--- config.mk ---
export PLATFORM = asap7
export DESIGN_NAME = msrv32_ir_skid_buffer
export DESIGN_NICKNAME = d
export VERILOG_FILES = /design/src/rtl/msrv32_ir_skid_buffer.sv
export SDC_FILE = /design/constraint.sdc
export NUM_CORES = 1
export LEC_CHECK = 0
export BUFFER_PORTS_ARGS = -buffer_cell BUFx3_ASAP7_75t_R
export CAP_MARGIN = 20
export CORE_UTILIZATION = 53
export CORNER = WC
export CTS_CLUSTER_SIZE = 28
export DETAILED_ROUTE_END_ITERATION = 12
export GPL_ROUTABILITY_DRIVEN = 0
export PLACE_DENSITY = 0.78
export SETUP_SLACK_MARGIN = 40.0
export SKIP_LAST_GASP = 1
export SYNTH_ARGS = -nofsm -noshare
export SYNTH_HDL_FRONTEND = slang
export SYNTH_SLANG_ARGS = --single-unit
export TNS_END_PERCENT = 1
--- constraint.sdc ---
# times in ps, capacitances in fF
create_clock -name ms_riscv32_mp_clk_in -period 1510 [get_ports ms_riscv32_mp_clk_in]
set_input_delay 75.5 -clock ms_riscv32_mp_clk_in [delete_from_list [all_inputs] [get_ports ms_riscv32_mp_clk_in]]
set_output_delay 75.5 -clock ms_riscv32_mp_clk_in [all_outputs]
set_load 1 [all_outputs]
--- src/rtl/msrv32_ir_skid_buffer.sv ---
// Instruction-register stage: a two-entry skid buffer (main + skid) that decodes the
// opcode into the immediate-type code as each word is captured.
module msrv32_ir_skid_buffer #(
  parameter logic [31:0] RESET_INSTR = 32'h0000_0013
) (
  input  logic        ms_riscv32_mp_clk_in,
  input  logic        ms_riscv32_mp_rst_in,
  input  logic [31:0] instr_in,
  input  logic        instr_valid_in,
  output logic        instr_ready_out,
  input  logic        flush_in,
  output logic [24:0] instr_out,
  output logic [6:0]  opcode_out,
  output logic [2:0]  imm_type_out,
  output logic        illegal_opcode_out,
  output logic        valid_out,
  input  logic        ready_in,
  output logic [1:0]  count_out
);

  typedef enum logic [1:0] {
    EMPTY = 2'd0,
    ONE   = 2'd1,
    FULL  = 2'd2
  } state_t;

  typedef struct packed {
    logic [31:0] instr;
    logic [2:0]  imm_type;
    logic        illegal;
  } entry_t;

  // The decode travels with the word so the outputs come straight from flops.
  function automatic entry_t decode(input logic [31:0] instr);
    entry_t e;
    e.instr    = instr;
    e.illegal  = 1'b0;
    e.imm_type = 3'b111;
    case (instr[6:0])
      7'b0110011:                                     e.imm_type = 3'b000;
      7'b0010011, 7'b0000011, 7'b1100111, 7'b0001111: e.imm_type = 3'b001;
      7'b0100011:                                     e.imm_type = 3'b010;
      7'b1100011:                                     e.imm_type = 3'b011;
      7'b0110111, 7'b0010111:                         e.imm_type = 3'b100;
      7'b1101111:                                     e.imm_type = 3'b101;
      7'b1110011:                                     e.imm_type = 3'b110;
      default: begin
        e.imm_type = 3'b111;
        e.illegal  = 1'b1;
      end
    endcase
    return e;
  endfunction

  state_t state_q, state_d;
  entry_t main_q, skid_q, in_entry;
  logic   push, pop;
  logic   load_main, load_skid, main_from_skid;

  assign push     = instr_valid_in & instr_ready_out;
  assign pop      = valid_out & ready_in;
  assign in_entry = decode(instr_in);

  // NOTE: every signal written here gets a default first so no path infers a latch.
  always_comb begin
    state_d        = state_q;
    load_main      = 1'b0;
    load_skid      = 1'b0;
    main_from_skid = 1'b0;
    if (flush_in) begin
      state_d = EMPTY;
    end else begin
      case (state_q)
        EMPTY: begin
          if (push) begin
            state_d   = ONE;
            load_main = 1'b1;
          end
        end
        ONE: begin
          if (push && !pop) begin
            state_d   = FULL;
            load_skid = 1'b1;
          end else if (push && pop) begin
            load_main = 1'b1;
          end else if (pop) begin
            state_d = EMPTY;
          end
        end
        FULL: begin
          if (pop) begin
            state_d        = ONE;
            main_from_skid = 1'b1;
          end
        end
        default: state_d = EMPTY;
      endcase
    end
  end

  // NOTE: sequential state uses non-blocking assignments only; the data registers are
  // reset too because the reset NOP must be visible on the outputs.
  always_ff @(posedge ms_riscv32_mp_clk_in or posedge ms_riscv32_mp_rst_in) begin
    if (ms_riscv32_mp_rst_in) begin
      state_q         <= EMPTY;
      main_q          <= decode(RESET_INSTR);
      skid_q          <= '0;
      instr_ready_out <= 1'b1;
    end else begin
      state_q         <= state_d;
      instr_ready_out <= (state_d != FULL);
      if (load_main) begin
        main_q <= in_entry;
      end else if (main_from_skid) begin
        main_q <= skid_q;
      end
      if (load_skid) begin
        skid_q <= in_entry;
      end
    end
  end

  assign valid_out          = (state_q != EMPTY);
  assign count_out          = state_q;
  assign instr_out          = main_q.instr[31:7];
  assign opcode_out         = main_q.instr[6:0];
  assign imm_type_out       = main_q.imm_type;
  assign illegal_opcode_out = main_q.illegal;

endmodule
-- Word level (Yosys, flattened, before mapping)
Index checks and enable logic that the tools add are counted.
- register bits after elaboration: 75
- bits of input ports: 37
- output and inout port bits: 40
- equal/unequal tests: 14
- reductions and logical operators: 9
- multiplexer cells: 22
- bitwise logic cells: 2
- operator list (cell ; number):
    36-bit 2-to-1 mux ; 2
    7-bit equality test (second input constant) ; 4
    7-bit by 6-bit equality test with 1-bit output (second input constant) ; 3
    3-bit one-hot mux with 7 select lines ; 1
    7-bit by 5-bit equality test with 1-bit output (second input constant) ; 2
    2-bit 2-to-1 mux ; 6
    1-bit 2-to-1 mux ; 11
    11-bit OR reduction ; 1
    7-bit by 2-bit equality test with 1-bit output (second input constant) ; 1
    7-bit by 4-bit equality test with 1-bit output (second input constant) ; 1
    2-bit one-hot mux with 3 select lines ; 1
    2-bit nonzero test ; 2
    4-bit OR reduction ; 1
    1-bit AND ; 2
    2-bit by 1-bit equality test with 1-bit output (second input constant) ; 1
    2-bit equality test (second input constant) ; 1
    1-bit logical AND ; 2
    2-bit zero test ; 1
    2-bit != test (second input constant) ; 1
    1-bit one-hot mux with 2 select lines ; 1
    2-bit OR reduction ; 1
    1-bit zero test ; 1

-- Logic depth before layout (Yosys ltp)
Gate-level depths: netlist of run 1.
- depth in word-level cells: 8
- depth in mapped cells: 7

-- Worst setup path before layout of run 1
OpenSTA, ideal clock, no wires.
- path type: flip-flop to flip-flop
- from: reg state_q[0], in the netlist count_out[0]
- to: reg main_q, in the netlist opcode_out[0]
- period minus slack after synthesis: 417.9 ps
- stages on the path, launching flop included: 8
- path slack: 1092.1 ps
- data arrival time: 379.4 ps
- required time: 1471.5 ps
- cells stage by stage: DFFASRHQNx1 -> OR2x2 -> AND4x1 -> BUFx6f -> OAI21x1 -> BUFx6f -> AO221x1 -> OAI21x1
- longest elaborated chain between the ends: 8
- elaborated cells between the ends (all ways): 17
- classes of those cells: 2 x eq/ne; 8 x mux; 1 x bitwise; 6 x reduce/logical
- RTL lines (element ; line ; source):
    start, declared ; 55 ; state_t state_q, state_d;
    start signal, assigned ; 110 ; state_q <= state_d;
    2-bit nonzero test ; 123 ; assign valid_out = (state_q != EMPTY);
    1-bit AND ; 61 ; assign pop = valid_out & ready_in;
    1-bit logical AND or 1-bit zero test (tied branches) ; 84, 81 ;
    1-bit 2-to-1 mux or 1-bit logical AND (tied branches) ; 84, 81 ;
    1-bit 2-to-1 mux ; 81 ; if (push && !pop) begin
    1-bit one-hot mux with 2 select lines ; 73 ; case (state_q)
    1-bit 2-to-1 mux ; 70 ; if (flush_in) begin
    36-bit 2-to-1 mux or 2-bit nonzero test (tied branches) ; n/a ;
    end signal, assigned ; 106 ; main_q <= decode(RESET_INSTR);
    end signal, assigned ; 113 ; main_q <= in_entry;
    end signal, assigned ; 115 ; main_q <= skid_q;
    end, declared ; 56 ; entry_t main_q, skid_q, in_entry;
Several ways; a longest one is shown, not always the timed one.
A chain may end at the register's enable or synchronous reset.

-- Worst setup path after layout of run 1
- from: reg state_q[0], in the netlist count_out[0]
- to: reg main_q, in the netlist instr_out[23]
Same word-level chain as after synthesis.

==> results of run 1 <==
cell usage after synthesis, drive strengths merged:
| cell type | instances |
|---|---|
| OR4 | 1 |
| OAI21 | 33 |
| NAND2 | 46 |
| OR3 | 4 |
| AO221 | 32 |
| OA211 | 2 |
| AOI22 | 3 |
| DFFASRHQN | 75 |
| AO21 | 7 |
| TIEHI | 1 |
| BUF | 23 |
| AND4 | 2 |
| INV | 75 |
| OR5 | 1 |
| AND3 | 4 |
| OR2 | 3 |
| NOR2 | 1 |
| OA21 | 43 |
path summary, 6_finish.rpt:
check / startpoint / endpoint
worst min register to register: instr_out[6] / instr_out[6]
worst min-delay path: instr_in[6] / skid_q[10]
min in group asynchronous: ms_riscv32_mp_rst_in / instr_out[12]
worst max-delay path: count_out[0] / instr_out[23]
max in group asynchronous: ms_riscv32_mp_rst_in / opcode_out[4]
worst max register to register: count_out[0] / instr_out[23]
power groups by stage:
stage / Sequential [mW] / Combinational (mW) / Clock, mW
floorplan: 0.0628 / 0.0236 / 0
global placement: 0.0634 / 0.0332 / 0
detailed placement: 0.0636 / 0.0335 / 0
CTS: 0.0623 / 0.0344 / 0.0293
global route: 0.0630 / 0.0368 / 0.0308
finish: 0.0622 / 0.0348 / 0.0290
through the flow:
stage / cells / area, um2 / power [mW]
final: 609 / 68.0 / 0.126
after global routing: 609 / 68.0 / 0.131
after CTS: 595 / 66.9 / 0.126
after detailed placement: 562 / 64.0 / 0.0972
after global placement: 562 / 64.0 / 0.0966
after floorplan: 430 / 57.0 / 0.0864
flip-flops by register name (all words and copies together), names as in the netlist:
register	cells
count_out	2
opcode_out	7
instr_out	25
instr_ready_out	1
illegal_opcode_out	1
imm_type_out	3
skid_q	36
cell families after synthesis:
logic type      count (synthesis)  share of synthesized area, %
compound gates                120                          26.5
buf+inv                        98                          10.3
flops                          75                          52.8
other cells                     1                        0.0813
simple gates                   62                          10.3
layer usage:
layer | vias to the layer above | track usage, % | wire [um]
M1 | 1452 | - | -
M2 | 2125 | 18.6 | 354
M3 | 233 | 17.1 | 506
M4 | 56 | 2.46 | 91
M5 | 0 | 4.11 | 52
M6 | 0 | 0 | 0
M7 | - | 0 | 0
layout make-up:
type	instances	area, um2	share of cell area [%]
clock buffers	13	1.44	2.12
flip-flops and latches	75	28.4	41.8
well taps	74	2.16	3.18
multi-input cells	182	19.8	29.1
tie cells	75	3.28	4.83
repair buffers	113	9.35	13.8
clock inverters	2	0.175	0.257
inverters	75	3.34	4.91
critical path, cell delays in order (launching register included):
cell	delay [ps]
DFFASRHQNx1	122
OR2x2	49
AND4x1	44
BUFx2	95
NAND2x1	99
BUFx2	97
AO221x2	72
OAI21x1	14
==> metrics.txt, run 1 <==
Hold Fails Final Rpt 0; vias in the first global route 3597; Setup WS post-layout 875 ps; Sw Share 29.5%; Reg2Reg Depth 7; critical path fanouts, max 35; Required @ worst endpoint 1573 ps; hold slack 10.9 ps; cts-stage hold buffer count 18; post-route clock period utilization 42.0%; Setup TNS 0 ps; first-pass GRT wire length 1650 um; Hold Crit Class input port to flip-flop; Post-Syn Area between 50 and 60 um2; vias per std cell about 6.3; core area roughly 100 um2; Wirelength per Cell 1.65 um; Slew Limit Fails 0; hold path cells 2; pre-CTS WS 893 ps; Crit Path Category flip-flop to flip-flop; total setup buffers inserted after CTS 0; clock share of power 23.0%; Synth Warn # 1; Layout Utilization 67.7%; CTS Buf Count 9; GRT Overall Usage 8.54%; detailed placement HPWL between 600 and 700 um; # fillers 527; Synth Instances 356; WL final 1010 um; switching power about 0.037 mW; commonest non-fill, non-tap cell in the layout BUFx3; post-CTS sizing 0; Cell Pwr Density 1850 nW/um2; DRT Pass-1 Iters 2; Combinational Power Share ~28%; Port Buf Inserts 76; Starting Density 53.6%; remaining antenna violation count 0; Area growth syn-to-layout 26.3%; register area share after synthesis 52.8%; clock transition at the registers of the reported paths 57 ps; drt drc 0; TritonCTS clock tree done; total vias in the final route 3866; antenna diode count 0; largest cells by area after synthesis DFFASRHQNx1 (53%), OA21x2 (8.2%), NAND2x1 (7.5%); Yosys cell types 25; io pins 77; unrepaired setup endpoints after global routing false; die area 146 um2; Max VDD drop 0.000836 V; fmax around 1600 MHz; worst clock skew 10.2 ps; syn_area_per_cell between 0.15 and 0.2 um2; maxcap violations 0; std cell rows 37; worst skew pair latency slightly below 100 ps; Synth area leader DFFASRHQNx1; layout cell share with drive strength beyond 1 34.8%; Pint 0.0883 mW; Worst Setup Start Kind flip-flop; setup violators final 0; setup slack, reg-to-reg 875 ps; nets@finish 568; min Tclk post-route around 630 ps; Detailed Route Iter0 Violations 76; Die Y-Extent 12.1 um; clock sinks 75; Slew headroom around 16%; largest net degree at the start of global routing 49; CP arrival 697 ps; status complete, no violations; Crit. End Element flip-flop; Seq pwr share 49.4%; htree depth 3; most frequent cells in the layout BUFx3 (76), DFFASRHQNx1 (75), TIEHIx1 (75), INVx1 (72); GRT overflow 0; Least-Margin Pin Slew 268 ps; CTS root buffer BUFx2; flops & latches, synth 75; leakage power between 600 and 700 nW; Chip Width 12.1 um; CTS max path bufs 2; Synth top area share 52.8%
Power figures use the tool's default switching activity.
==> run 2: changes to the inputs <==
--- a/config.mk
+++ b/config.mk
@@ -7,7 +7,7 @@
 export LEC_CHECK = 0
 export BUFFER_PORTS_ARGS = -buffer_cell BUFx3_ASAP7_75t_R
 export CAP_MARGIN = 20
-export CORE_UTILIZATION = 53
+export CORE_UTILIZATION = 51
 export CORNER = WC
 export CTS_CLUSTER_SIZE = 28
 export DETAILED_ROUTE_END_ITERATION = 12
==> constraint.sdc (replaced) <==
# times in ps, capacitances in fF
create_clock -name ms_riscv32_mp_clk_in -period 580 [get_ports ms_riscv32_mp_clk_in]
set_input_delay 29 -clock ms_riscv32_mp_clk_in [delete_from_list [all_inputs] [get_ports ms_riscv32_mp_clk_in]]
set_output_delay 29 -clock ms_riscv32_mp_clk_in [all_outputs]
set_load 1 [all_outputs]
==> run 2 against run 1 <==
Net effect: hold slack worse by 3.2 ps; sequential share of layout area is 1.9 points lower; via count up 5.6%; sequential cell count is the same; power grew to 2.6 times the previous value; clock skew down 0.52 ps; maximum frequency is 40% higher; die area increased by 3.3%; wire length up 9.7%; critical path type unchanged; critical endpoint is now instr_out[20]; largest power group unchanged.
==> metrics.txt, run 2 (synthesis results as in run 1) <==
detailed placement HPWL 726 um (was 670 um); CP arrival 517 ps (was 697 ps); Port Buf Inserts 76 (unchanged); TritonCTS clock tree done (unchanged); layout cell share with drive strength beyond 1 39.9% (was 34.8%); drt drc 0 (unchanged); Detailed Route Iter0 Violations 97 (was 76); vias in the first global route 4022 (was 3597); WL final 1100 um (was 1010 um); antenna diode count 0 (unchanged); vias per std cell 6.23 (was 6.35); post-route clock period utilization 78.4% (was 42.0%); # fillers 516 (was 527); commonest non-fill, non-tap cell in the layout BUFx2 (was BUFx3); worst clock skew 9.72 ps (was 10.2 ps); Setup TNS 0 ps (unchanged); Cell Pwr Density 4580 nW/um2 (was 1850 nW/um2); Max VDD drop 0.00203 V (was 0.000836 V); clock transition at the registers of the reported paths 57 ps (about the same); htree depth 3 (unchanged); Hold Fails Final Rpt 0 (unchanged); worst skew pair latency 96 ps (was 99 ps); total setup buffers inserted after CTS 0 (unchanged); Slew Limit Fails 0 (unchanged); M3 wire length 571 um (was 506 um); clock sinks 75 (unchanged); Starting Density 52.8% (was 53.6%); most frequent cells in the layout BUFx2 (90), BUFx3 (79), DFFASRHQNx1 (75), TIEHIx1 (75), INVx1 (72) (was BUFx3 (76), DFFASRHQNx1 (75), TIEHIx1 (75), INVx1 (72)); GRT Overall Usage 9.22% (was 8.54%); wl on M2 377 um (was 354 um); io pins 77 (unchanged); std cell rows 37 (unchanged); total vias in the final route 4083 (was 3866); largest net degree at the start of global routing 43 (was 49); Area growth syn-to-layout 32.4% (was 26.3%); unrepaired setup endpoints after global routing false (unchanged); M4 WL 97 um (was 91 um); first-pass GRT wire length 1830 um (was 1650 um); max FFs per register 36 (unchanged); DRT Pass-1 Iters 4 (was 2); Worst Setup Start Kind flip-flop (unchanged); GRT overflow 0 (unchanged); nets@finish 613 (was 568); CTS root buffer BUFx2 (unchanged); CTS max path bufs 2 (unchanged); status complete, no violations (unchanged); Wirelength per Cell 1.68 um (was 1.65 um); Layout Utilization 69.8% (was 67.7%); Crit. End Element flip-flop (unchanged); fmax 2200 MHz (was 1580 MHz); hold slack 7.72 ps (was 10.9 ps); leakage power 660 nW (was 615 nW); largest register by flop count skid_q (unchanged); remaining antenna violation count 0 (unchanged); CTS Buf Count 9 (unchanged); Least-Margin Pin Slew 211 ps (was 268 ps); min Tclk post-route 455 ps (was 635 ps); Chip Width 12.3 um (was 12.1 um); core area 102 um2 (was 100 um2); Crit Path Category flip-flop to flip-flop (unchanged); maxcap violations 0 (unchanged); Hold Crit Class input port to flip-flop (unchanged); setup violators final 0 (unchanged); critical path fanouts, max 20 (was 35); Required @ worst endpoint 642 ps (was 1573 ps); die area 151 um2 (was 146 um2); Slew headroom 34.1% (was 16.2%); Die Y-Extent 12.3 um (was 12.1 um)
[run 2: changes by cell type in the layout (fill, tap and decap cells not counted), sizes merged]
cell and delta:
BUF +47, INV -1
[run 2: worst paths after layout]
kind / from / endpoint / slack, ps / cells past startpoint
max reg2reg: count_out[0] / instr_out[20] / 125 / 6
min in group asynchronous: ms_riscv32_mp_rst_in / instr_out[11] / 18 / 4
max in group asynchronous: ms_riscv32_mp_rst_in / skid_q[27] / 387 / 5
min reg2reg: instr_out[5] / instr_out[5] / 81 / 1
min: instr_in[14] / skid_q[18] / 8 / 4
max: count_out[0] / instr_out[20] / 125 / 6
[run 2: cell type report]
class	instances	area, um2	area share, %
sequential	75	28.4	39.9
multi-input combinational	182	19.8	27.8
timing repair buffer	158	12.7	17.9
inverter	75	3.34	4.69
tie	75	3.28	4.61
tap	74	2.16	3.03
clock buffer	15	1.40	1.97
clock inverter	1	0.0729	0.102
[run 2: power breakdown]
group / switching, mW / internal (mW) / total, mW
Clock: 0.0393 / 0.0302 / 0.0695
Combinational: 0.0398 / 0.0542 / 0.0945
Sequential: 0.0188 / 0.143 / 0.162
[run 2: metal layers]
layer,vias up,track usage [%]
M1,1543,-
M2,2231,19.2
M3,247,19.7
M4,60,2.58
M5,2,3.66
M6,0,0
M7,-,0
[run 2: critical path: stages (launching register included)]
cell	delay [ps]
DFFASRHQNx1	123
OR2x2	50
AND4x1	70
OAI21x1	25
BUFx2	65
AO221x2	71
OAI21x1	14
[run 2: timing repair]
action / 4_1_cts / 5_1_grt
gates resized for setup: 0 / 0
hold buffers: 71 / 0
endpoints found under the hold margin: 102 / 0
[run 2: per-stage QoR]
stage	worst slack, ps	cell area (um2)	power [mW]	std cells
floorplan	81.6	57.0	0.224	430
global placement	148	64.6	0.252	568
detailed placement	144	64.6	0.253	568
CTS	130	71.2	0.326	655
global route	112	71.2	0.337	655
finish	125	71.2	0.326	655
==> run 3: changes to the inputs <==
--- a/config.mk
+++ b/config.mk
@@ -5,6 +5,7 @@
 export SDC_FILE = /design/constraint.sdc
 export NUM_CORES = 1
 export LEC_CHECK = 0
+export ABC_AREA = 1
 export BUFFER_PORTS_ARGS = -buffer_cell BUFx3_ASAP7_75t_R
 export CAP_MARGIN = 20
 export CORE_UTILIZATION = 51
==> constraint.sdc (replaced) <==
# times in ps, capacitances in fF
create_clock -name ms_riscv32_mp_clk_in -period 400 [get_ports ms_riscv32_mp_clk_in]
set_input_delay 20 -clock ms_riscv32_mp_clk_in [delete_from_list [all_inputs] [get_ports ms_riscv32_mp_clk_in]]
set_output_delay 20 -clock ms_riscv32_mp_clk_in [all_outputs]
set_load 1 [all_outputs]
==> run 3 against run 2 <==
Net effect: combinational power grew 79%; clock skew shrank 1.5 ps; via count grew 8.6%; critical endpoint is now instr_out[3]; largest cell class unchanged; design area grew 9.9%.
==> metrics.txt, run 3 <==
Hold Crit Class input port to flip-flop (unchanged); Reg2Reg Launch Point instr_ready_out (was count_out[0]); M4 Usage GRT 2.50% (was 2.58%); Setup TNS 0 ps (unchanged); hold slack 5.77 ps (was 7.72 ps); wl on M2 402 um (was 377 um); commonest non-fill, non-tap cell in the layout BUFx2 (unchanged); Post-Syn Area 56.6 um2 (was 53.8 um2); M3 wire length 588 um (was 571 um); maxcap violations 0 (unchanged); nets@finish 711 (was 613); setup violators final 0 (unchanged); DP Cell Count 633 (was 568); unrepaired setup endpoints after global routing true (was false); Worst Setup Start Kind flip-flop (unchanged); Detailed Route Iter0 Violations 95 (was 97); io pins 77 (unchanged); worst hold start flush_in (was instr_in[14]); critical path fanouts, max 34 (was 20); detailed placement HPWL 771 um (was 726 um); vias in the first global route 4422 (was 4022); M2 usage 21.0% (was 19.2%); setup slack, reg-to-reg 12 ps (was 125 ps); drt drc 0 (unchanged); status complete, no violations (unchanged); Hold Path End count_out[0] (was skid_q[18]); remaining antenna violation count 0 (unchanged); antenna diode count 0 (unchanged); Chip Width 12.5 um (was 12.3 um); TritonCTS clock tree done (unchanged); total vias in the final route 4436 (was 4083); syn_area_per_cell 0.139 um2 (was 0.151 um2); hold path cells 5 (was 4); post-route clock period utilization 97.1% (was 78.4%); Hold Fails Final Rpt 0 (unchanged); CTS root buffer BUFx2 (unchanged); pre-CTS WS 0.0660 ps (was 144 ps); Synth Warn # 1 (unchanged); grt M3 use 20.2% (was 19.7%); Slew headroom 39.1% (was 34.1%); Layout Utilization 72.8% (was 69.8%); CTS max path bufs 2 (unchanged); GRT overflow 0 (unchanged); Multi-input gate area 22.2 um2 (was 19.8 um2); Max VDD drop 0.00321 V (was 0.00203 V); max FFs per register 36 (unchanged); count leader, synth INVx1 (was DFFASRHQNx1); worst clock skew 8.23 ps (was 9.72 ps); largest cells by area after synthesis DFFASRHQNx1 (50%), AO21x1 (11%), NOR2x1 (7.9%) (was DFFASRHQNx1 (53%), OA21x2 (8.2%), NAND2x1 (7.5%)); Finished Cell Area 78.2 um2 (was 71.2 um2); Synth area leader DFFASRHQNx1 (unchanged); top_reg_cell synth DFFASRHQNx1 (unchanged); leakage power 758 nW (was 660 nW); clock transition at the registers of the reported paths 55 ps (was 57 ps); Slew Limit Fails 0 (unchanged); Area growth syn-to-layout 38.3% (was 32.4%); most frequent cells in the layout BUFx2 (122), BUFx3 (82), INVx1 (79), DFFASRHQNx1 (75), TIEHIx1 (75) (was BUFx2 (90), BUFx3 (79), DFFASRHQNx1 (75), TIEHIx1 (75), INVx1 (72)); slowest library cell on the worst path DFFASRHQNx1 (unchanged); CTS Buf Count 9 (unchanged); Wirelength per Cell 1.55 um (was 1.68 um); Least-Margin Pin Slew 195 ps (was 211 ps); layout cell share with drive strength beyond 1 40.3% (was 39.9%); Die Y-Extent 12.5 um (was 12.3 um); M4 WL 123 um (was 97 um); vias per std cell 5.88 (was 6.23); Starting Density 52.6% (was 52.8%); min Tclk post-route 388 ps (was 455 ps); largest register by flop count skid_q (unchanged); Total Power 0.524 mW (was 0.326 mW); first-pass GRT wire length 1950 um (was 1830 um); Crit. End Element flip-flop (unchanged); clock sinks 75 (unchanged); Synth Instances 408 (was 356); core area 107 um2 (was 102 um2); register area share after synthesis 50.3% (was 52.8%); worst skew pair latency 96 ps (about the same); htree depth 3 (unchanged); sequential cell area 28.4 um2 (unchanged); CP arrival 457 ps (was 517 ps); WL final 1170 um (was 1100 um); Synth top area share 50.3% (was 52.8%); Required @ worst endpoint 469 ps (was 642 ps); # fillers 543 (was 516); die area 157 um2 (was 151 um2); DRT Pass-1 Iters 4 (unchanged); fmax 2580 MHz (was 2200 MHz); Crit path largest cell delay 108 ps (was 123 ps); Setup WS post-layout 11.8 ps (was 125 ps); GRT Overall Usage 9.66% (was 9.22%); Yosys cell types 24 (was 25); global routing's busiest layer M2 (was M3); worst-path cell chain INVx3 > AND2x4 > AND4x2 > BUFx10 > AO21x1 > AO22x2 (was OR2x2 > AND4x1 > OAI21x1 > BUFx2 > AO221x2 > OAI21x1); flops & latches, synth 75 (unchanged); Cell Pwr Density 6700 nW/um2 (was 4580 nW/um2); Reg2Reg Depth 6 (unchanged); Port Buf Inserts 76 (unchanged); Synth top cells by count INVx1 (80), DFFASRHQNx1 (75), AO21x1 (73), NOR2x1 (51), OR2x2 (32) (was DFFASRHQNx1 (75), INVx1 (73), NAND2x1 (46), OA21x2 (43), OAI21x1 (33)); Crit Path Category flip-flop to flip-flop (unchanged); largest net degree at the start of global routing 42 (was 43); r2r endpoint instr_out[3] (was instr_out[20]); Post-DP Area 68.5 um2 (was 64.6 um2); final non-filler cell total 754 (was 655); std cell rows 38 (was 37); Post-synth ARST share 100% (unchanged)
==> run 3: cell types whose count changed in the layout (fill, tap and decap cells not counted), sizes merged, moves of 4 or more <==
cell / before / now
AND2: 0 / 5
AO21: 7 / 73
AO22: 0 / 32
AO221: 32 / 0
BUF: 173 / 218
INV: 76 / 83
NAND2: 46 / 15
NAND3: 0 / 4
NOR2: 1 / 51
OA21: 43 / 0
OAI21: 33 / 7
OR2: 3 / 32
==> run 3: power breakdown <==
group / total [mW] / switching, mW / internal (mW) / leakage [nW]
clock: 0.113 / 0.0569 / 0.0556 / 27.8
combinational: 0.169 / 0.0722 / 0.0961 / 543
sequential: 0.243 / 0.0254 / 0.217 / 187
total: 0.524 / 0.155 / 0.369 / 758
==> run 3: logic make-up after synthesis <==
kind of cell	share of synthesized area (%)
flip-flops	50.3
AO/OA/AOI/OAI	20.9
AND/OR/NAND/NOR	18.3
other	0.0773
buffers and inverters	10.5
==> run 3: layout make-up <==
class,instances,share of cell area [%]
repair buffers,203,21.4
tie cells,75,4.19
clock buffers,15,2.12
inverters,83,4.77
flip-flops and latches,75,36.3
multi-input cells,227,28.4
well taps,76,2.83
==> run 3: per-layer routing <==
metal,part of all wire [%],vias to the layer above
M3,50,283
M4,11,57
M1,-,1734
M2,34,2362
M6,0,0
M7,0,-
M5,4.7,0
==> run 3: worst max-delay path by stage <==
stage / startpoint / cells past startpoint / to
finish: instr_ready_out / 6 / instr_out[3]
floorplan: count_out[0] / 10 / imm_type_out[1]
detailed placement: count_out[0] / 6 / instr_out[15]
global route: count_out[0] / 6 / instr_out[9]
CTS: count_out[0] / 7 / imm_type_out[2]
global placement: count_out[0] / 6 / instr_out[8]
==> run 3: timing repair <==
action,CTS,global route
resized for setup,13,0
hold buffers,99,2
pin swaps,5,0
setup endpoints to repair,71,75
setup buffers,5,0
hold endpoints to repair,106,3
==> run 3: critical path: cells and delay by family, from the launching register on <==
| kind | cells | cell delay [ps] |
|---|---|---|
| flops | 1 | 108 |
| simple gates | 2 | 99 |
| buf+inv | 2 | 75 |
| compound gates | 2 | 68 |
